**src/rtl/lsu_pkg.sv**
```systemverilog
// Shared definitions for the RV32I memory-stage load/store unit:
// funct3 width codes, FSM states and exception codes.
package lsu_pkg;

  localparam logic [2:0] F3_B  = 3'b000;
  localparam logic [2:0] F3_H  = 3'b001;
  localparam logic [2:0] F3_W  = 3'b010;
  localparam logic [2:0] F3_BU = 3'b100;
  localparam logic [2:0] F3_HU = 3'b101;

  typedef enum logic [1:0] {
    IDLE     = 2'd0,
    REQ      = 2'd1,
    WAIT_RSP = 2'd2
  } lsu_state_e;

  typedef enum logic [1:0] {
    EXC_NONE     = 2'b00,
    EXC_MISALIGN = 2'b01,
    EXC_ILLEGAL  = 2'b10
  } lsu_exc_e;

endpackage

```
**src/rtl/lsu_align.sv**
```systemverilog
// Combinational lane logic: store byte-enable/replication, load extract and
// sign/zero extension, and misaligned/illegal-width detection.
module lsu_align
  import lsu_pkg::*;
#(
  parameter int ADDR_W = 32
) (
  input  logic              mem_read,
  input  logic              mem_write,
  input  logic [2:0]        funct3,
  input  logic [ADDR_W-1:0] addr,
  input  logic [31:0]       store_data,
  input  logic [2:0]        ld_funct3,
  input  logic [1:0]        ld_offset,
  input  logic [31:0]       rdata,
  output logic              is_mem,
  output logic              is_store,
  output logic              fault,
  output lsu_exc_e          fault_code,
  output logic [ADDR_W-1:0] word_addr,
  output logic [3:0]        be,
  output logic [31:0]       wdata,
  output logic [31:0]       load_data
);

  logic               illegal;
  logic               misaligned;
  logic [7:0]         ld_byte;
  logic [15:0]        ld_half;
  logic signed [31:0] byte_sx;
  logic signed [31:0] half_sx;

  // Both read and write asserted is resolved as a store.
  always_comb begin
    is_store   = mem_write;
    is_mem     = mem_read | mem_write;
    illegal    = is_store ? (funct3 >= 3'b011)
                          : (funct3 == 3'b011 || funct3 == 3'b110 || funct3 == 3'b111);
    misaligned = 1'b0;
    case (funct3)
      F3_H, F3_HU: misaligned = addr[0];
      F3_W:        misaligned = (addr[1:0] != 2'b00);
      default:     misaligned = 1'b0;
    endcase
    fault      = is_mem & (illegal | misaligned);
    fault_code = illegal ? EXC_ILLEGAL : (misaligned ? EXC_MISALIGN : EXC_NONE);
    word_addr  = {addr[ADDR_W-1:2], 2'b00};
  end

  always_comb begin
    be    = 4'b1111;
    wdata = store_data;
    if (is_store) begin
      case (funct3[1:0])
        2'b00: begin
          be    = 4'b0001 << addr[1:0];
          wdata = {4{store_data[7:0]}};
        end
        2'b01: begin
          be    = 4'b0011 << {addr[1], 1'b0};
          wdata = {2{store_data[15:0]}};
        end
        default: begin
          be    = 4'b1111;
          wdata = store_data;
        end
      endcase
    end
  end

  always_comb begin
    ld_byte   = rdata[{ld_offset, 3'b000} +: 8];
    ld_half   = ld_offset[1] ? rdata[31:16] : rdata[15:0];
    byte_sx   = {{24{ld_byte[7]}}, ld_byte};
    half_sx   = {{16{ld_half[15]}}, ld_half};
    case (ld_funct3)
      F3_B:    load_data = $unsigned(byte_sx);
      F3_BU:   load_data = {24'd0, ld_byte};
      F3_H:    load_data = $unsigned(half_sx);
      F3_HU:   load_data = {16'd0, ld_half};
      default: load_data = rdata;
    endcase
  end

endmodule

```
**src/rtl/mem_stage_lsu.sv**
```systemverilog
// RV32I memory stage: drives the data-memory request/grant/response handshake
// and produces the registered MEM/WB writeback bundle or an exception pulse.
module mem_stage_lsu
  import lsu_pkg::*;
#(
  parameter int ADDR_W = 32
) (
  input  logic              clk,
  input  logic              rst_n,
  input  logic              ex_valid,
  input  logic              ex_mem_read,
  input  logic              ex_mem_write,
  input  logic [2:0]        ex_funct3,
  input  logic [31:0]       ex_alu_result,
  input  logic [31:0]       ex_store_data,
  input  logic [4:0]        ex_rd,
  input  logic              ex_reg_write,
  output logic              lsu_stall,
  output logic              dmem_req,
  output logic              dmem_we,
  output logic [ADDR_W-1:0] dmem_addr,
  output logic [3:0]        dmem_be,
  output logic [31:0]       dmem_wdata,
  input  logic              dmem_gnt,
  input  logic              dmem_rvalid,
  input  logic [31:0]       dmem_rdata,
  output logic              wb_valid,
  output logic              wb_reg_write,
  output logic [4:0]        wb_rd,
  output logic [31:0]       wb_data,
  output logic              lsu_exc,
  output logic [1:0]        lsu_exc_code,
  output logic [ADDR_W-1:0] lsu_exc_addr
);

  lsu_state_e        state;
  logic              is_mem;
  logic              is_store;
  logic              fault;
  lsu_exc_e          fault_code;
  logic [ADDR_W-1:0] word_addr;
  logic [3:0]        be;
  logic [31:0]       wdata;
  logic [31:0]       load_data;
  logic              accept;

  logic [4:0]        rd_p1;
  logic              reg_write_p1;
  logic [2:0]        ld_funct3_p1;
  logic [1:0]        ld_offset_p1;

  assign accept    = ex_valid && (state == IDLE);
  assign lsu_stall = (state != IDLE);

  lsu_align #(
    .ADDR_W (ADDR_W)
  ) u_align (
    .mem_read   (ex_mem_read),
    .mem_write  (ex_mem_write),
    .funct3     (ex_funct3),
    .addr       (ex_alu_result[ADDR_W-1:0]),
    .store_data (ex_store_data),
    .ld_funct3  (ld_funct3_p1),
    .ld_offset  (ld_offset_p1),
    .rdata      (dmem_rdata),
    .is_mem     (is_mem),
    .is_store   (is_store),
    .fault      (fault),
    .fault_code (fault_code),
    .word_addr  (word_addr),
    .be         (be),
    .wdata      (wdata),
    .load_data  (load_data)
  );

  // Stage p1: instruction context held for the duration of a memory access.
  always_ff @(posedge clk) begin
    if (accept) begin
      rd_p1        <= ex_rd;
      reg_write_p1 <= ex_reg_write;
      ld_funct3_p1 <= ex_funct3;
      ld_offset_p1 <= ex_alu_result[1:0];
    end
  end

  always_ff @(posedge clk) begin
    if (!rst_n) begin
      state        <= IDLE;
      dmem_req     <= 1'b0;
      dmem_we      <= 1'b0;
      dmem_addr    <= '0;
      dmem_be      <= 4'b0000;
      dmem_wdata   <= 32'd0;
      wb_valid     <= 1'b0;
      wb_reg_write <= 1'b0;
      wb_rd        <= 5'd0;
      wb_data      <= 32'd0;
      lsu_exc      <= 1'b0;
      lsu_exc_code <= 2'b00;
      lsu_exc_addr <= '0;
    end else begin
      wb_valid <= 1'b0;
      lsu_exc  <= 1'b0;
      case (state)
        IDLE: begin
          if (ex_valid) begin
            if (!is_mem) begin
              wb_valid     <= 1'b1;
              wb_reg_write <= ex_reg_write;
              wb_rd        <= ex_rd;
              wb_data      <= ex_alu_result;
            end else if (fault) begin
              lsu_exc      <= 1'b1;
              lsu_exc_code <= fault_code;
              lsu_exc_addr <= ex_alu_result[ADDR_W-1:0];
            end else begin
              dmem_req   <= 1'b1;
              dmem_we    <= is_store;
              dmem_addr  <= word_addr;
              dmem_be    <= be;
              dmem_wdata <= wdata;
              state      <= REQ;
            end
          end
        end
        // Request fields stay frozen until the grant arrives.
        REQ: begin
          if (dmem_gnt) begin
            dmem_req <= 1'b0;
            if (dmem_we) begin
              wb_valid     <= 1'b1;
              wb_reg_write <= 1'b0;
              wb_rd        <= rd_p1;
              state        <= IDLE;
            end else begin
              state <= WAIT_RSP;
            end
          end
        end
        WAIT_RSP: begin
          if (dmem_rvalid) begin
            wb_valid     <= 1'b1;
            wb_reg_write <= reg_write_p1;
            wb_rd        <= rd_p1;
            wb_data      <= load_data;
            state        <= IDLE;
          end
        end
        default: state <= IDLE;
      endcase
    end
  end

endmodule

```
**config.mk**
```make
export PLATFORM = ihp-sg13g2
export DESIGN_NAME = mem_stage_lsu
export DESIGN_NICKNAME = d
export VERILOG_FILES = /design/src/rtl/lsu_pkg.sv /design/src/rtl/lsu_align.sv /design/src/rtl/mem_stage_lsu.sv
export SDC_FILE = /design/constraint.sdc
export NUM_CORES = 1
export LEC_CHECK = 0
export BUFFER_PORTS_ARGS = -buffer_cell sg13g2_buf_4
export CAP_MARGIN = 20
export CORE_MARGIN = 18
export CORE_UTILIZATION = 50
export CTS_CLUSTER_SIZE = 8
export DETAILED_ROUTE_END_ITERATION = 6
export PLACE_DENSITY = 0.75
export SYNTH_ARGS = -nofsm -noshare
export SYNTH_HDL_FRONTEND = slang
export SYNTH_SLANG_ARGS = --single-unit
export TNS_END_PERCENT = 5
```
**constraint.sdc**
```tcl
create_clock -name clk -period 3.1 [get_ports clk]
set_input_delay 0.155 -clock clk [delete_from_list [all_inputs] [get_ports clk]]
set_output_delay 0.155 -clock clk [all_outputs]
set_load 0.03 [all_outputs]
```
**ihp-sg13g2_excerpts/config.mk**
```make
# Some lines of ihp-sg13g2/config.mk
# The design's config.mk overrides what is set with ?=.
export DONT_USE_CELLS += \
sg13g2_lgcp_1 \
sg13g2_sighold \
sg13g2_slgcp_1 \
sg13g2_dfrbp_2
export IO_PLACER_V ?= Metal2
export IO_PLACER_H ?= Metal3
export CORE_MARGIN ?= 17.5
export PLACE_DENSITY ?= 0.65
export MIN_ROUTING_LAYER    ?= Metal2
export MAX_ROUTING_LAYER    ?= Metal5
```
**ihp-sg13g2_excerpts/tech.lef**
```lef
# Some lines of ihp-sg13g2/lef/sg13g2_tech.lef
LAYER Metal1
  TYPE ROUTING ;
  DIRECTION HORIZONTAL ;
  PITCH 0.42 ;
  WIDTH 0.16 ;
END Metal1
LAYER Metal2
  TYPE ROUTING ;
  DIRECTION VERTICAL ;
  PITCH 0.48 ;
  WIDTH 0.20 ;
END Metal2
LAYER Metal3
  TYPE ROUTING ;
  DIRECTION HORIZONTAL ;
  PITCH 0.42 ;
  WIDTH 0.20 ;
END Metal3
LAYER Metal4
  TYPE ROUTING ;
  DIRECTION VERTICAL ;
  PITCH 0.48 ;
  WIDTH 0.20 ;
END Metal4
LAYER Metal5
  TYPE ROUTING ;
  DIRECTION HORIZONTAL ;
  PITCH 0.42 ;
  WIDTH 0.20 ;
END Metal5
# Some lines of ihp-sg13g2/lef/sg13g2_stdcell.lef
SITE CoreSite
  CLASS CORE ;
  SIZE 0.48 BY 3.78 ;
END CoreSite
```
**ihp-sg13g2_excerpts/setRC.tcl**
```tcl
# Some lines of ihp-sg13g2/setRC.tcl
# kohm/um and pF/um, for estimates until the routed wires are extracted.
set_layer_rc -layer Metal2 -resistance 2.53519E-03 -capacitance 1.69121E-04
set_layer_rc -layer Metal3 -resistance 1.54329E-03 -capacitance 1.82832E-04
set_layer_rc -layer Metal4 -resistance 6.31424E-04 -capacitance 1.66454E-04
set_layer_rc -layer Metal5 -resistance 6.84051E-04 -capacitance 8.57431E-05
set_wire_rc -signal -resistance 2.07259E-03 -capacitance 1.73072E-04
set_wire_rc -clock -resistance 2.48603E-03 -capacitance 1.44812E-04
```
**ihp-sg13g2_excerpts/cells.lib**
```liberty
/* An excerpt, not the whole library; the values are those that the flow read. Cells: for some kinds
   of gate, the type with the most total area after synthesis of run 1. Some cells of the worst
   setup path after layout of run 1 are included. Some of that path's arcs have their delay table,
   in full. The other tables are samples, cut to their first index points. Other cells, attributes
   and tables are omitted. */
/* ihp-sg13g2/lib/sg13g2_stdcell_typ_1p20V_25C.lib */
library (sg13g2_stdcell_typ_1p20V_25C) {
  delay_model : table_lookup;
  capacitive_load_unit (1,pf);
  leakage_power_unit : "1pW";
  time_unit : "1ns";
  voltage_unit : "1V";
  input_threshold_pct_fall : 50;
  input_threshold_pct_rise : 50;
  nom_temperature : 25;
  nom_voltage : 1.2;
  output_threshold_pct_fall : 50;
  output_threshold_pct_rise : 50;
  slew_lower_threshold_pct_fall : 20;
  slew_lower_threshold_pct_rise : 20;
  slew_upper_threshold_pct_fall : 80;
  slew_upper_threshold_pct_rise : 80;
  operating_conditions (sg13g2_stdcell_typ_1p20V_25C) {
    process : 1;
    temperature : 25;
    voltage : 1.2;
  }
  power_lut_template (POWER_7x7ds1) {
    variable_1 : input_transition_time;
    variable_2 : total_output_net_capacitance;
  }
  lu_table_template (TIMING_DELAY_7x7ds1) {
    variable_1 : input_net_transition;
    variable_2 : total_output_net_capacitance;
  }
  power_lut_template (passive_POWER_7x1ds1) {
    variable_1 : input_transition_time;
  }
  cell (sg13g2_a21oi_1) {
    area : 9.072;
    cell_leakage_power : 114.477;
    pin (Y) {
      direction : "output";
      function : "!((A1*A2)+B1)";
      timing () {
        related_pin : "A2";
        timing_sense : negative_unate;
        timing_type : combinational;
        cell_rise (TIMING_DELAY_7x7ds1) {
          index_1 ("0.0186, 0.0966, 0.174, 0.3294, 0.6408, 1.263, 2.5074");
          index_2 ("0.001, 0.0234, 0.039, 0.0648, 0.108, 0.18, 0.3");
          values ( \
            "0.0549455, 0.186451, 0.276798, 0.42621, 0.675843, 1.09195, 1.7847", \
            "0.0831245, 0.219637, 0.310125, 0.459486, 0.709508, 1.12567, 1.81979", \
            "0.100136, 0.247476, 0.338835, 0.488364, 0.738427, 1.15533, 1.84734", \
            "0.12236, 0.296557, 0.393826, 0.546295, 0.796906, 1.21322, 1.90683", \
            "0.149599, 0.375366, 0.487611, 0.654506, 0.914106, 1.33362, 2.02739", \
            "0.180584, 0.486707, 0.627909, 0.826543, 1.11728, 1.56075, 2.26428", \
            "0.221985, 0.635455, 0.826465, 1.08257, 1.43728, 1.94731, 2.70578" \
          );
        }
      }
      internal_power () {
        related_pin : "B1";
        rise_power (POWER_7x7ds1) {
          index_1 ("0.0186, 0.0966, 0.174");
          index_2 ("0.001, 0.0234");
          values ( \
            "0.00220478, 0.00264468", \
            "0.00214634, 0.00240001", \
            "0.00229774, 0.00232475" \
          );
        }
      }
    }
    pin (A1) {
      direction : "input";
      capacitance : 0.00301392;
      rise_capacitance : 0.00298592;
      fall_capacitance : 0.00304192;
    }
    pin (A2) {
      direction : "input";
      capacitance : 0.00304949;
      rise_capacitance : 0.00309582;
      fall_capacitance : 0.00300316;
    }
    pin (B1) {
      direction : "input";
      capacitance : 0.00287829;
      rise_capacitance : 0.0029488;
      fall_capacitance : 0.00280779;
    }
  }
  cell (sg13g2_buf_1) {
    area : 7.2576;
    pin (X) {
      direction : "output";
      function : "A";
      timing () {
        related_pin : "A";
        timing_sense : positive_unate;
        timing_type : combinational;
        cell_rise (TIMING_DELAY_7x7ds1) {
          index_1 ("0.0186, 0.0966, 0.174, 0.3294, 0.6408, 1.263, 2.5074");
          index_2 ("0.001, 0.0234, 0.039, 0.0648, 0.108, 0.18, 0.3");
          values ( \
            "0.0497009, 0.115315, 0.158891, 0.230819, 0.350969, 0.551218, 0.884669", \
            "0.0829743, 0.149228, 0.192875, 0.26469, 0.385024, 0.585176, 0.91895", \
            "0.103788, 0.170779, 0.214343, 0.286279, 0.406452, 0.606907, 0.940268", \
            "0.132908, 0.202704, 0.246186, 0.317797, 0.437829, 0.63809, 0.971759", \
            "0.172056, 0.249008, 0.292117, 0.363637, 0.483223, 0.683356, 1.01661", \
            "0.224761, 0.315172, 0.358203, 0.429152, 0.5489, 0.747993, 1.08054", \
            "0.295565, 0.406667, 0.45348, 0.525325, 0.64542, 0.845755, 1.1786" \
          );
        }
      }
    }
    pin (A) {
      direction : "input";
      capacitance : 0.00226339;
      rise_capacitance : 0.00229273;
      fall_capacitance : 0.00223405;
    }
  }
  cell (sg13g2_dfrbpq_1) {
    area : 48.9888;
    cell_leakage_power : 510.516;
    pin (Q) {
      direction : "output";
      function : "IQ";
    }
    pin (CLK) {
      direction : "input";
      capacitance : 0.00276968;
      rise_capacitance : 0.00296935;
      fall_capacitance : 0.00253673;
      internal_power () {
        rise_power (passive_POWER_7x1ds1) {
          index_1 ("0.0186, 0.0966");
          values ( \
            "0.0110468, 0.0106605" \
          );
        }
      }
    }
    pin (D) {
      direction : "input";
      capacitance : 0.00141962;
      rise_capacitance : 0.00140953;
      fall_capacitance : 0.00142972;
    }
    pin (RESET_B) {
      direction : "input";
      capacitance : 0.00508666;
      rise_capacitance : 0.00509659;
      fall_capacitance : 0.00507838;
    }
    ff (IQ,IQN) {
      clear : "RESET_B'";
      clocked_on : "CLK";
      next_state : "D";
    }
  }
  cell (sg13g2_nand2_1) {
    area : 7.2576;
    pin (Y) {
      direction : "output";
      function : "!(A*B)";
      timing () {
        related_pin : "A";
        timing_sense : negative_unate;
        timing_type : combinational;
        cell_fall (TIMING_DELAY_7x7ds1) {
          index_1 ("0.0186, 0.0966, 0.174, 0.3294, 0.6408, 1.263, 2.5074");
          index_2 ("0.001, 0.0234, 0.039, 0.0648, 0.108, 0.18, 0.3");
          values ( \
            "0.0301493, 0.124142, 0.187883, 0.29313, 0.469409, 0.762919, 1.25192", \
            "0.0529312, 0.165599, 0.230177, 0.335584, 0.511926, 0.805905, 1.2946", \
            "0.0657727, 0.201198, 0.27019, 0.377409, 0.55381, 0.84744, 1.33675", \
            "0.083334, 0.257155, 0.338092, 0.455491, 0.636576, 0.930417, 1.41947", \
            "0.108238, 0.339725, 0.442995, 0.58445, 0.789091, 1.09727, 1.58804", \
            "0.142924, 0.458353, 0.594399, 0.778627, 1.03151, 1.38982, 1.91688", \
            "0.191579, 0.617376, 0.80621, 1.05328, 1.38733, 1.84044, 2.47157" \
          );
        }
      }
    }
    pin (A) {
      direction : "input";
      capacitance : 0.00288593;
      rise_capacitance : 0.00292764;
      fall_capacitance : 0.00284422;
    }
    pin (B) {
      direction : "input";
      capacitance : 0.00297812;
      rise_capacitance : 0.00309603;
      fall_capacitance : 0.0028602;
    }
  }
  cell (sg13g2_nand2b_1) {
    area : 9.072;
    cell_leakage_power : 128.618;
    pin (Y) {
      direction : "output";
      function : "!(!A_N*B)";
    }
    pin (A_N) {
      direction : "input";
      capacitance : 0.00224218;
      rise_capacitance : 0.0022721;
      fall_capacitance : 0.00221226;
    }
    pin (B) {
      direction : "input";
      capacitance : 0.00302537;
      rise_capacitance : 0.00314371;
      fall_capacitance : 0.00290704;
    }
  }
}
```
# Word level (Yosys, flattened, before mapping)
# Cells that the tools add are included.
[op_classes] n_mux=45 bitwise=4 shifts=3 n_reduce_logical=19 magnitude_cmp=1 eq_ne=19
[op_table] operator="$mux W32" n=4
[op_table] operator="$pmux W32 S2" n=2
[op_table] operator="$pmux W32 S4" n=1
[op_table] operator="$shiftx A32 B6 Y8" n=1
[op_table] operator="$mux W5" n=5
[op_table] operator="$mux W1" n=17
[op_table] operator="$mux W16" n=1
[op_table] operator="$reduce_and A4 Y1" n=4
[op_table] operator="$eq A3 B3 Y1 const B" n=5
[op_table] operator="$pmux W5 S3" n=1
[op_table] operator="$mux W2" n=7
[op_table] operator="$ne A2 B2 Y1 const B" n=7
[op_table] operator="$reduce_and A5 Y1" n=2
[op_table] operator="$pmux W4 S2" n=1
[op_table] operator="$reduce_bool A2 Y1" n=4
[op_table] operator="$eq A3 B1 Y1 const B" n=2
[op_table] operator="$eq A3 B2 Y1 const B" n=2
[op_table] operator="$pmux W1 S3" n=2
[op_table] operator="$pmux W2 S3" n=1
[op_table] operator="$reduce_and A6 Y1" n=1
[op_table] operator="$eq A2 B1 Y1 const B" n=2
[op_table] operator="$logic_not A2 Y1" n=2
[op_table] operator="$mux W4" n=1
[op_table] operator="$pmux W1 S2" n=2
[op_table] operator="other kinds (12)" n=14
[totals] word_cells=108 reg_bits=155

# Longest topological paths before layout
# Gate-level depths: netlist of run 1.
[depth] depth_word=10 mapped_depth=9 depth_no_buf=5

# Hierarchy
# From an unflattened synthesis of run 1, not the netlist that was laid out.
[hier_totals] hier_cells=845 area_unflattened_um2=15762.8
[modules_own_cells] module="mem_stage_lsu" cells_each=603 instances=1 seq_area_each_um2=7691.2 area_each_um2=13430.1
[modules_own_cells] module="lsu_align" cells_each=242 instances=1 seq_area_each_um2=0.0 area_each_um2=2332.7

# Least setup slack after synthesis of run 1
# OpenSTA, ideal clock, no wires.
[synth_timing] kind="register -> register" from="register state[1]" to="register dmem_we" slack_ns=2.002 synth_period_minus_slack_ns=1.098 arrival_ns=0.981 stages_incl_launch_ff=9 setup_time_ns=0.117 t_required_ns=2.983 cell_sequence="dfrbpq_1 > buf_8 > nor2_2 > nand2_2 > nor3_2 > buf_8 > buf_16 > mux2_1 > and2_1"
[synth_between] elab_chain_len=2
[synth_lines] item="start, declared" line_no="mem_stage_lsu.sv:36" source="lsu_state_e state;"
[synth_lines] item="start signal, assigned" line_no="mem_stage_lsu.sv:88" source="state <= IDLE;"
[synth_lines] item="start signal, assigned" line_no="mem_stage_lsu.sv:122" source="state <= REQ;"
[synth_lines] item="start signal, assigned" line_no="mem_stage_lsu.sv:134" source="state <= IDLE;"
[synth_lines] item="$logic_not A2 Y1" line_no="mem_stage_lsu.sv:104" source="case (state)"
[synth_lines] item="$reduce_and A4 Y1 (no line)"
[synth_lines] item="end signal, assigned" line_no="mem_stage_lsu.sv:118" source="dmem_we <= is_store;"
[synth_lines] item="end, declared" line_no="mem_stage_lsu.sv:20" source="output logic dmem_we,"
# Every way passes these cells.
# A chain may end at the register's enable or synchronous reset.

# Worst setup path after layout of run 1
[layout_timing] from="register state[0]" to="register dmem_wdata[8]"
[layout_between] elab_chain_len=2
[layout_lines] item="$logic_not A2 Y1" line_no="mem_stage_lsu.sv:104"
[layout_lines] item="$reduce_and A4 Y1 (no line)"
[layout_lines] item="end signal, assigned" line_no="mem_stage_lsu.sv:121" source="dmem_wdata <= wdata;"
[layout_lines] item="end, declared" line_no="mem_stage_lsu.sv:23" source="output logic [31:0] dmem_wdata,"
# Every way passes these cells.

# Use of the excerpt's cells after synthesis of run 1
[synth_cell_usage] cell="dfrbpq_1" n=155 total_area_um2=7593.3
[synth_cell_usage] cell="a21oi_1" n=144 total_area_um2=1306.4
[synth_cell_usage] cell="nand2b_1" n=116 total_area_um2=1052.4
[synth_cell_usage] cell="nand2_1" n=108 total_area_um2=783.8
[synth_cell_usage] cell="buf_1" n=27 total_area_um2=196.0
[synth_cell_usage] cell="other types (26)" n=354 total_area_um2=4121.9
[synth_cell_usage] cell="total" n=904 total_area_um2=15053.7

# Slew, load and delay along the final worst setup path of run 1
# With extracted wires. A load is pins plus wire; the timer also models wire resistance, so a delay can differ from the table's value at that load.
[layout_launch] kind="register -> register" launch_clk_at_ns=0.3681
[layout_path_arcs] cell="dfrbpq_1" arc="CLK -> Q" edges="rise -> fall" wire_delay_in_ns=0.0000 input_slew_ns=0.0261 load_cap_pF=0.0328 cell_delay_ns=0.2333
[layout_path_arcs] cell="nor2_2" arc="B -> Y" edges="fall -> rise" wire_delay_in_ns=0.0002 input_slew_ns=0.1058 load_cap_pF=0.0197 cell_delay_ns=0.1228
[layout_path_arcs] cell="nand2_2" arc="B -> Y" edges="rise -> fall" wire_delay_in_ns=0.0002 input_slew_ns=0.1077 load_cap_pF=0.0539 cell_delay_ns=0.1897
[layout_path_arcs] cell="nor3_2" arc="B -> Y" edges="fall -> rise" wire_delay_in_ns=0.0002 input_slew_ns=0.1693 load_cap_pF=0.0466 cell_delay_ns=0.3216
[layout_path_arcs] cell="buf_1" arc="A -> X" edges="rise -> rise" wire_delay_in_ns=0.0011 input_slew_ns=0.3184 load_cap_pF=0.0176 cell_delay_ns=0.1822
[layout_path_arcs] cell="buf_1" arc="A -> X" edges="rise -> rise" wire_delay_in_ns=0.0002 input_slew_ns=0.0840 load_cap_pF=0.0312 cell_delay_ns=0.1654
[layout_path_arcs] cell="buf_1" arc="A -> X" edges="rise -> rise" wire_delay_in_ns=0.0002 input_slew_ns=0.1328 load_cap_pF=0.0307 cell_delay_ns=0.1794
[layout_path_arcs] cell="buf_1" arc="A -> X" edges="rise -> rise" wire_delay_in_ns=0.0004 input_slew_ns=0.1312 load_cap_pF=0.0370 cell_delay_ns=0.1965
[layout_path_arcs] cell="nand2_1" arc="A -> Y" edges="rise -> fall" wire_delay_in_ns=0.0004 input_slew_ns=0.1563 load_cap_pF=0.0044 cell_delay_ns=0.0827
[layout_path_arcs] cell="a21oi_1" arc="A2 -> Y" edges="fall -> rise" wire_delay_in_ns=0.0000 input_slew_ns=0.0598 load_cap_pF=0.0026 cell_delay_ns=0.0794
[layout_path_end] arrival_ns=2.1239 t_required_ns=3.3403 slack_ns=1.2164

==> results of run 1 <==
-- cell usage in the layout, fill, tap and decap left out, types with 35 or more instances in the layout --
cell type      netlist  layout
mux2_1              46      46
nand2b_1           116     116
a21oi_1            144     144
dfrbpq_1           155     155
buf_4               10     254
buf_1               27      97
nand2_1            108     108
inv_1               30      35
tiehi                1     155
dlygate4sd3_1        0      50
-- report_power, final --
part | internal [mW] | switching (mW)
registers | 2.84 | 0.0438
clock network | 1.53 | 0.692
logic | 0.337 | 0.362
total | 4.71 | 1.10
-- routing by layer --
| layer | wire length, um | part of all wire | global-route usage | up-vias |
|---|---|---|---|---|
| Metal5 | 14 | 0.00036 | 0 | - |
| Metal4 | 1580 | 0.041 | 0.00210 | 2 |
| Metal3 | 17200 | 0.44 | 0.183 | 214 |
| Metal2 | 20200 | 0.52 | 0.295 | 3638 |
| Metal1 | - | - | - | 4100 |
-- sequential cells by signal, summed over array words and instances (netlist names), 3 cells and up --
name          cells
dmem_be           4
wb_rd             5
wb_data          32
rd_p1             5
dmem_addr        30
lsu_exc_addr     32
dmem_wdata       32
ld_funct3_p1      3
-- cell families (layout without fill, tap and decap cells) --
family,count (synthesis),count (layout),synth area share
muxes,46,46,0.0554
DFF,155,155,0.504
other,2,157,0.000964
AOI/OAI and AO/OA,216,216,0.140
buffers and inverters,108,486,0.0769
and+or+nand+nor,377,377,0.222
-- layout make-up --
class | instances | area (um^2) | share of cell area
clock buffers | 49 | 1500 | 0.0686
inverters | 31 | 171 | 0.00778
clock inverters | 5 | 27.2 | 0.00124
flip-flops and latches | 155 | 7590 | 0.346
multi-input cells | 639 | 6290 | 0.287
tie cells | 157 | 1140 | 0.0520
repair buffers | 401 | 5210 | 0.237
-- worst max-delay path: stages (launching register included) --
cell,delay (ns)
dfrbpq_1,0.23
nor2_2,0.12
nand2_2,0.19
nor3_2,0.32
buf_1,0.18
buf_1,0.17
buf_1,0.18
buf_1,0.20
nand2_1,0.08
a21oi_1,0.08
-- repair_timing --
item	in CTS	in global routing
hold endpoints to repair	82	0
hold buffers	50	0
resized for setup	0	0
setup endpoints to repair	0	0
-- per-stage QoR --
stage                util  setup slack, ns  cells
global placement    0.666             1.33   1333
CTS                 0.746             1.22   1437
detailed placement  0.666             1.24   1333
global route        0.746             1.07   1437
floorplan               -             2.00   1059
finish              0.746             1.22   1437
-- worst paths after layout --
path            startpoint       endpoint  slack, ns  cells past startpoint
min reg2reg     wb_data[4]     wb_data[4]       0.29                      2
min          dmem_rdata[8]     wb_data[8]       0.04                      3
max reg2reg       state[0]  dmem_wdata[8]       1.22                      9
max               state[0]  dmem_wdata[8]       1.22                      9
==> results.json, run 1 <==
{
  "setup_tns_ns": 0,
  "tightest_slew_ns": 0.398,
  "dieArea_um2": 43900,
  "io_pins": 257,
  "total_power_mw": 5.81,
  "max_freq_mhz": 531,
  "cts_root_buf": "buf_8",
  "drive_gt1_frac": 0.223,
  "outcome": "finished with violations",
  "seq_area_frac_synth": 0.504,
  "relSlewSlack": 0.841,
  "nWellTaps": 0,
  "synth_common_cells": "dfrbpq_1 (155), a21oi_1 (144), nand2b_1 (116), nand2_1 (108), mux2_1 (46)",
  "cap_violations": 0,
  "clk_latency_ns": 0.38,
  "routed_via_density": 5.54,
  "cts_max_path_buffers": 3,
  "path_class": "reg2reg",
  "crit_arrival_ns": 2.12,
  "route.detailed.drc": 0,
  "ir_worst_vdd_mv": 9.20,
  "grt_setup_unrepaired": "no",
  "drt-initial-drc-count": 462,
  "drv_fanout": 1,
  "grt-ovfl-total": 0,
  "die_w_um": 210,
  "ant_nets": 0,
  "slew_viol_final": 0,
  "core_um2": 29400,
  "n_antenna_cell": 0,
  "cts_buffers": 49,
  "initial_core_util": 0.512,
  "antenna_found_initial": 0,
  "hold_violations": 0,
  "min_period_ns": 1.88,
  "hold_slack_ns": 0.0368,
  "design_area_um2": 21900,
  "layout_worst_path_cycle_share": 0.608,
  "row_count": 45,
  "cellLeakagePower_nw": 651,
  "dpl_cell_area_um2": 19600,
  "synth_flop_cell": "dfrbpq_1",
  "cp-start-kind": "flop",
  "synth.ff_latch_count": 155,
  "clk_pin_slew_worst_paths_ns": 0.03,
  "synth.most_common_cell": "dfrbpq_1",
  "hpwl_um": 30800,
  "yosysWarnings": 1,
  "cts_htree_levels": 5,
  "wl_um": 39000,
  "wl_per_cell_um": 27.1,
  "end_kind": "flop",
  "synth_top_cell_area_share": 0.504,
  "area_growth_pct": 45.7,
  "yosysTopAreaCell": "dfrbpq_1",
  "num_vias": 7954,
  "nets": 1546,
  "cts_setup_buffers": 0,
  "cts_tree": "built",
  "setup_viol": 0,
  "synthCells": 904,
  "grt_max_degree": 17,
  "synth.distinct_cells": 31,
  "syn_avg_cell_area_um2": 16.7,
  "hp-class": "in2reg",
  "syn-cell-area_um2": 15100,
  "grt_pass1_wl_um": 58500,
  "clock_skew_ns": 0.00968,
  "chipHeight_um": 210,
  "grt_use_total": 0.117,
  "crit_path_max_fanout": 8,
  "portBuffers": 254,
  "ys_top_cells_by_area": "dfrbpq_1 (50%), a21oi_1 (8.7%), nand2b_1 (7.0%)",
  "cts_sinks": 155,
  "n_fill_cell": 1284,
  "grt_pass1_vias": 8188,
  "firstDrtPassIters": 5,
  "power_density_nw_per_um2": 265,
  "gp_congestion": 0.588,
  "violations": "fanout limit",
  "critPathRequiredTime_ns": 3.34
}
(Power assumes the default switching activity.)
==> inputs of run 2 (changes only) <==
--- a/config.mk
+++ b/config.mk
@@ -8,7 +8,7 @@
 export BUFFER_PORTS_ARGS = -buffer_cell sg13g2_buf_4
 export CAP_MARGIN = 20
 export CORE_MARGIN = 18
-export CORE_UTILIZATION = 50
+export CORE_UTILIZATION = 48
 export CTS_CLUSTER_SIZE = 8
 export DETAILED_ROUTE_END_ITERATION = 6
 export PLACE_DENSITY = 0.75
==> constraint.sdc (replaced) <==
create_clock -name clk -period 1.5 [get_ports clk]
set_input_delay 0.075 -clock clk [delete_from_list [all_inputs] [get_ports clk]]
set_output_delay 0.075 -clock clk [all_outputs]
set_load 0.03 [all_outputs]
==> run 2 against run 1 <==
  * The flow still finishes with violations (fanout limit)
  * Worst hold slack got worse by 0.028 ns
  * Sequential power increased by 110%
  * Setup slack got worse by 1.1 ns
  * Die area increased by 3.4%
==> results.json, run 2 (synthesis gave the netlist of run 1 again) <==
{
  "outcome": "finished with violations",
  "violations": "fanout limit",
  "initial_core_util": 0.490,
  "gp_congestion": 0.591,
  "portBuffers": 254,
  "cts_tree": "built",
  "fin_cells": 1495,
  "row_count": 46,
  "reg.largest.list": "dmem_wdata: 32 flops, lsu_exc_addr: 32 flops, wb_data: 32 flops",
  "cts_setup_buffers": 0,
  "clk_pin_slew_worst_paths_ns": 0.03,
  "route.detailed.drc": 0,
  "setup_viol": 0,
  "final_common_cell": "buf_4",
  "n_fill_cell": 1287,
  "num_vias": 8390,
  "tightest_slew_ns": 0.322,
  "grt_pass1_vias": 8495,
  "total_power_mw": 12.1,
  "die_w_um": 213,
  "ir_worst_vdd_mv": 8.67,
  "clock_skew_ns": 0.0170,
  "hpwl_um": 31900,
  "p_int_mw": 9.81,
  "power_density_nw_per_um2": 533,
  "antenna_found_initial": 0,
  "cts_max_path_buffers": 3,
  "io_pins": 257,
  "pre_cts_ws_ns": 0.199,
  "hold_violations": 0,
  "grt_use_total": 0.121,
  "wl_per_cell_um": 28.1,
  "path_class": "reg2reg",
  "grt_setup_unrepaired": "no",
  "cap_violations": 0,
  "r2r_start": "state[0]",
  "cellLeakagePower_nw": 714,
  "dr_wl_metal4_um": 1880,
  "metal3_length_um": 18000,
  "cts_buffers": 49,
  "hold_slack_ns": 0.00869,
  "p_switching_mw": 2.31,
  "n_antenna_cell": 0,
  "drt-initial-drc-count": 567,
  "area_growth_pct": 51.1,
  "dieArea_um2": 45400,
  "design_area_um2": 22700,
  "cts_sinks": 155,
  "p_seq_frac": 0.492,
  "drive_gt1_frac": 0.226,
  "grt-ovfl-total": 0,
  "firstDrtPassIters": 4,
  "setup.worst_path.end": "wb_data[19]",
  "hold_depth": 5,
  "r2r_cells": 7,
  "max_freq_mhz": 745,
  "metal2Wirelength_um": 22200,
  "post-place-cells": 1354,
  "setup_slack_ns": 0.158,
  "hp-class": "in2reg",
  "slew_viol_final": 0,
  "final_cell_mix": "buf_4 (254), dfrbpq_1 (155), tiehi (155)",
  "critPathRequiredTime_ns": 1.75,
  "cts_htree_levels": 5,
  "relSlewSlack": 0.871,
  "dpl_cell_area_um2": 19800,
  "reg2reg_slack_ns": 0.16,
  "chipHeight_um": 213,
  "cts_root_buf": "buf_8",
  "core_um2": 30700,
  "timing.rr.end": "wb_data[19]",
  "routed_via_density": 5.61,
  "crit_arrival_ns": 1.59,
  "clkPwrFrac": 0.380,
  "layout_worst_path_cycle_share": 0.895,
  "clk_latency_ns": 0.38,
  "wl_um": 42000,
  "comb_power_share": 0.128,
  "setup_tns_ns": 0,
  "nets": 1604,
  "fin_util": 0.741,
  "min_period_ns": 1.34,
  "ant_nets": 0,
  "nWellTaps": 0,
  "grt_pass1_wl_um": 62500,
  "crit_path_max_fanout": 7,
  "cp-start-kind": "flop",
  "cp-startpoint": "state[0]",
  "drv_fanout": 1,
  "end_kind": "flop",
  "grt_max_degree": 17,
  "sw_frac_of_total": 0.191
}
[run 2: changes by cell type in the layout (fill, tap and decap cells not counted), sizes merged]
cell,before,now
buf,400,421
dlygate4sd3,50,87
[run 2: worst min path at each step]
stage | from | end | slack, ns
5_1_grt | ex_store_data[23] | dmem_wdata[23] | 0.003
3_3_place_gp | ex_store_data[2] | dmem_wdata[2] | 0.25
3_5_place_dp | ex_store_data[1] | dmem_wdata[1] | 0.25
2_1_floorplan | ex_alu_result[10] | dmem_addr[10] | 0.18
4_1_cts | ex_store_data[19] | dmem_wdata[19] | 0.0006
6_report | ex_store_data[13] | dmem_wdata[13] | 0.009
[run 2: critical path, cell delays in order (launching register included)]
cell and delay [ns]:
dfrbpq_1 0.22, buf_1 0.14, nand2b_1 0.23, buf_1 0.20, nand2b_1 0.10, nand3_1 0.13
mux2_1 0.16, a21oi_1 0.06
[run 2: final cells by class]
class	count	area, um^2	area share
tie	157	1140	0.0501
sequential	155	7590	0.334
clock buffer	49	1500	0.0661
multi-input combinational	639	6290	0.276
inverter	31	171	0.00750
clock inverter	5	27.2	0.00120
timing repair buffer	459	6030	0.265
[run 2: timing repair]
item / 4_1_cts / 5_1_grt
gates resized for setup: 0 / 0
hold buffers: 86 / 1
endpoints found under the hold margin: 129 / 1
[run 2: power groups by stage]
stage                     Sequential, mW  Clock [mW]  Combinational, mW
after floorplan                     6.13           0              0.681
after global placement              6.00           0               1.36
after detailed placement            6.01           0               1.37
after CTS                           5.96        4.63               1.53
after global routing                5.98        4.83               1.67
final                               5.96        4.61               1.55
[run 2: per-layer routing]
layer,global-route usage,vias to the layer above,share of wire
Metal5,0,-,0
Metal2,0.314,3920,0.53
Metal4,0.00312,0,0.045
Metal3,0.184,262,0.43
Metal1,-,4208,-
==> inputs of run 3 (changes only) <==
--- a/config.mk
+++ b/config.mk
@@ -7,11 +7,13 @@
 export LEC_CHECK = 0
 export BUFFER_PORTS_ARGS = -buffer_cell sg13g2_buf_4
 export CAP_MARGIN = 20
+export CELL_PAD_IN_SITES_DETAIL_PLACEMENT = 1
+export CELL_PAD_IN_SITES_GLOBAL_PLACEMENT = 1
 export CORE_MARGIN = 18
-export CORE_UTILIZATION = 48
+export CORE_UTILIZATION = 38
 export CTS_CLUSTER_SIZE = 8
 export DETAILED_ROUTE_END_ITERATION = 6
-export PLACE_DENSITY = 0.75
+export PLACE_DENSITY = 0.76
 export SYNTH_ARGS = -nofsm -noshare
 export SYNTH_HDL_FRONTEND = slang
 export SYNTH_SLANG_ARGS = --single-unit
==> run 3 against run 2 <==
  * The run still ends with fanout limit unresolved
  * Largest power group unchanged
  * Clock skew is 0.0049 ns lower
  * Critical path depth stayed put
  * Sequential share of layout area is 0.075 points lower
  * First-iteration DRC count is 36% lower
  * Total power is 0.41% higher
  * Flip-flop and latch count stayed put
  * Via count is 2.6% lower
  * Maximum frequency is 2.5% lower
==> results.json, run 3 (synthesis gave the netlist of run 1 again) <==
{
  "violations": "fanout limit",
  "final_common_cell": "buf_4",
  "n_fill_cell": 2569,
  "cellLeakagePower_nw": 1060,
  "cts_sinks": 155,
  "chipHeight_um": 235,
  "hold_violations": 0,
  "critPathRequiredTime_ns": 1.74,
  "post-place-cells": 1355,
  "path_class": "reg2reg",
  "hp-class": "in2reg",
  "grt_pass1_wl_um": 67300,
  "die_w_um": 235,
  "dr_wl_metal4_um": 629,
  "seqCellArea_um2": 7590,
  "design_area_um2": 22800,
  "hpwl_um": 34300,
  "multi_input_area_um2": 6290,
  "fin_util": 0.584,
  "num_vias": 8172,
  "slew_viol_final": 0,
  "slowest_stage": "dfrbpq_1",
  "relSlewSlack": 0.839,
  "dieArea_um2": 55200,
  "clk_latency_ns": 0.38,
  "cap_violations": 0,
  "row_count": 52,
  "dpl_cell_area_um2": 19800,
  "power_density_nw_per_um2": 534,
  "ant_nets": 0,
  "setup_viol": 0,
  "nWellTaps": 0,
  "metal2Wirelength_um": 25500,
  "tightest_slew_ns": 0.404,
  "io_pins": 257,
  "end_kind": "flop",
  "grt_max_degree": 17,
  "grt_setup_unrepaired": "no",
  "cp_common_cell": "nand4_1",
  "max_stage_delay_ns": 0.24,
  "final_cell_mix": "buf_4 (256), dfrbpq_1 (155), tiehi (155)",
  "min_period_ns": 1.38,
  "routed_via_density": 5.46,
  "initial_core_util": 0.385,
  "n_antenna_cell": 0,
  "grt_pass1_vias": 8774,
  "crit_chain": "mux2_1 -> nand3_1 -> nand4_1 -> buf_1 -> buf_2 -> nand4_1 -> a21oi_1",
  "outcome": "finished with violations",
  "cts_buffers": 49,
  "max_freq_mhz": 726,
  "wl_per_cell_um": 30.1,
  "gp_congestion": 0.595,
  "clk_pin_slew_worst_paths_ns": 0.03,
  "reg.largest.list": "dmem_wdata: 32 flops, lsu_exc_addr: 32 flops, wb_data: 32 flops",
  "route.detailed.drc": 0,
  "drt-initial-drc-count": 364,
  "nets": 1605,
  "wl_um": 45000,
  "top_layer": "Metal5",
  "cts_tree": "built",
  "r2r_cells": 7,
  "crit_path_max_fanout": 8,
  "layout_worst_path_cycle_share": 0.918,
  "setup_tns_ns": 0,
  "core_um2": 39100,
  "cts_root_buf": "buf_8",
  "metal3_length_um": 18900,
  "cts_max_path_buffers": 3,
  "drive_gt1_frac": 0.227,
  "drv_fanout": 1,
  "total_power_mw": 12.2,
  "portBuffers": 254,
  "ir_worst_vdd_mv": 16.5,
  "firstDrtPassIters": 6,
  "cts_htree_levels": 5,
  "hold_depth": 3,
  "crit_arrival_ns": 1.61,
  "cp-start-kind": "flop",
  "antenna_found_initial": 0,
  "clock_skew_ns": 0.0121,
  "grt_use_total": 0.107,
  "grt-ovfl-total": 0,
  "fin_cells": 1496,
  "area_growth_pct": 51.5
}
==> run 3: cell count changes in the layout (fill, tap and decap cells not counted), sizes merged <==
cell,change
buf,+1
==> run 3: stage by stage <==
stage	worst slack, ns	hold WS (ns)
2_1_floorplan	0.402	0.181
3_3_place_gp	0.188	0.253
3_5_place_dp	0.130	0.258
4_1_cts	0.112	0.0000143
5_1_grt	0.0149	0.00444
6_report	0.123	0.0137
==> run 3: critical path: cells and delay by family, from the launching register on <==
| kind | cells | cell delay, ns |
|---|---|---|
| and+or+nand+nor | 3 | 0.41 |
| AOI/OAI and AO/OA | 1 | 0.12 |
| buffers and inverters | 2 | 0.31 |
| DFF | 1 | 0.24 |
| muxes | 1 | 0.18 |
==> run 3: final cells by class <==
class / count / area share
Timing Repair Buffer: 460 / 0.267
Multi-Input combinational cell: 639 / 0.276
Sequential cell: 155 / 0.333
Tie cell: 157 / 0.0500
Clock buffer: 49 / 0.0660
Inverter: 31 / 0.00748
Clock inverter: 5 / 0.00119
==> run 3: final timing paths <==
check / start / end / slack [ns]
hold / removal: dmem_rdata[15] / wb_data[15] / 0.01
setup reg to reg: ld_offset_p1[1] / wb_data[19] / 0.12
hold reg to reg: wb_data[2] / wb_data[2] / 0.29
setup / recovery: ld_offset_p1[1] / wb_data[19] / 0.12
==> run 3: metal layers <==
metal / vias to the layer above / GRT usage
Metal4: 2 / 0.00166
Metal5: - / 0
Metal3: 123 / 0.160
Metal2: 3815 / 0.280
Metal1: 4232 / -
==> run 3: repair_timing <==
| item | in CTS | in global routing |
|---|---|---|
| hold buffers | 87 | 0 |
| setup buffers | 0 | 0 |
| resized for setup | 0 | 2 |
| setup endpoints to repair | 0 | 5 |
| endpoints found under the hold margin | 136 | 0 |
==> run 3: power breakdown <==
| part | internal [mW] | total [mW] | switching, mW |
|---|---|---|---|
| logic | 0.775 | 1.58 | 0.806 |
| clock network | 3.17 | 4.63 | 1.46 |
| registers | 5.87 | 5.96 | 0.0907 |
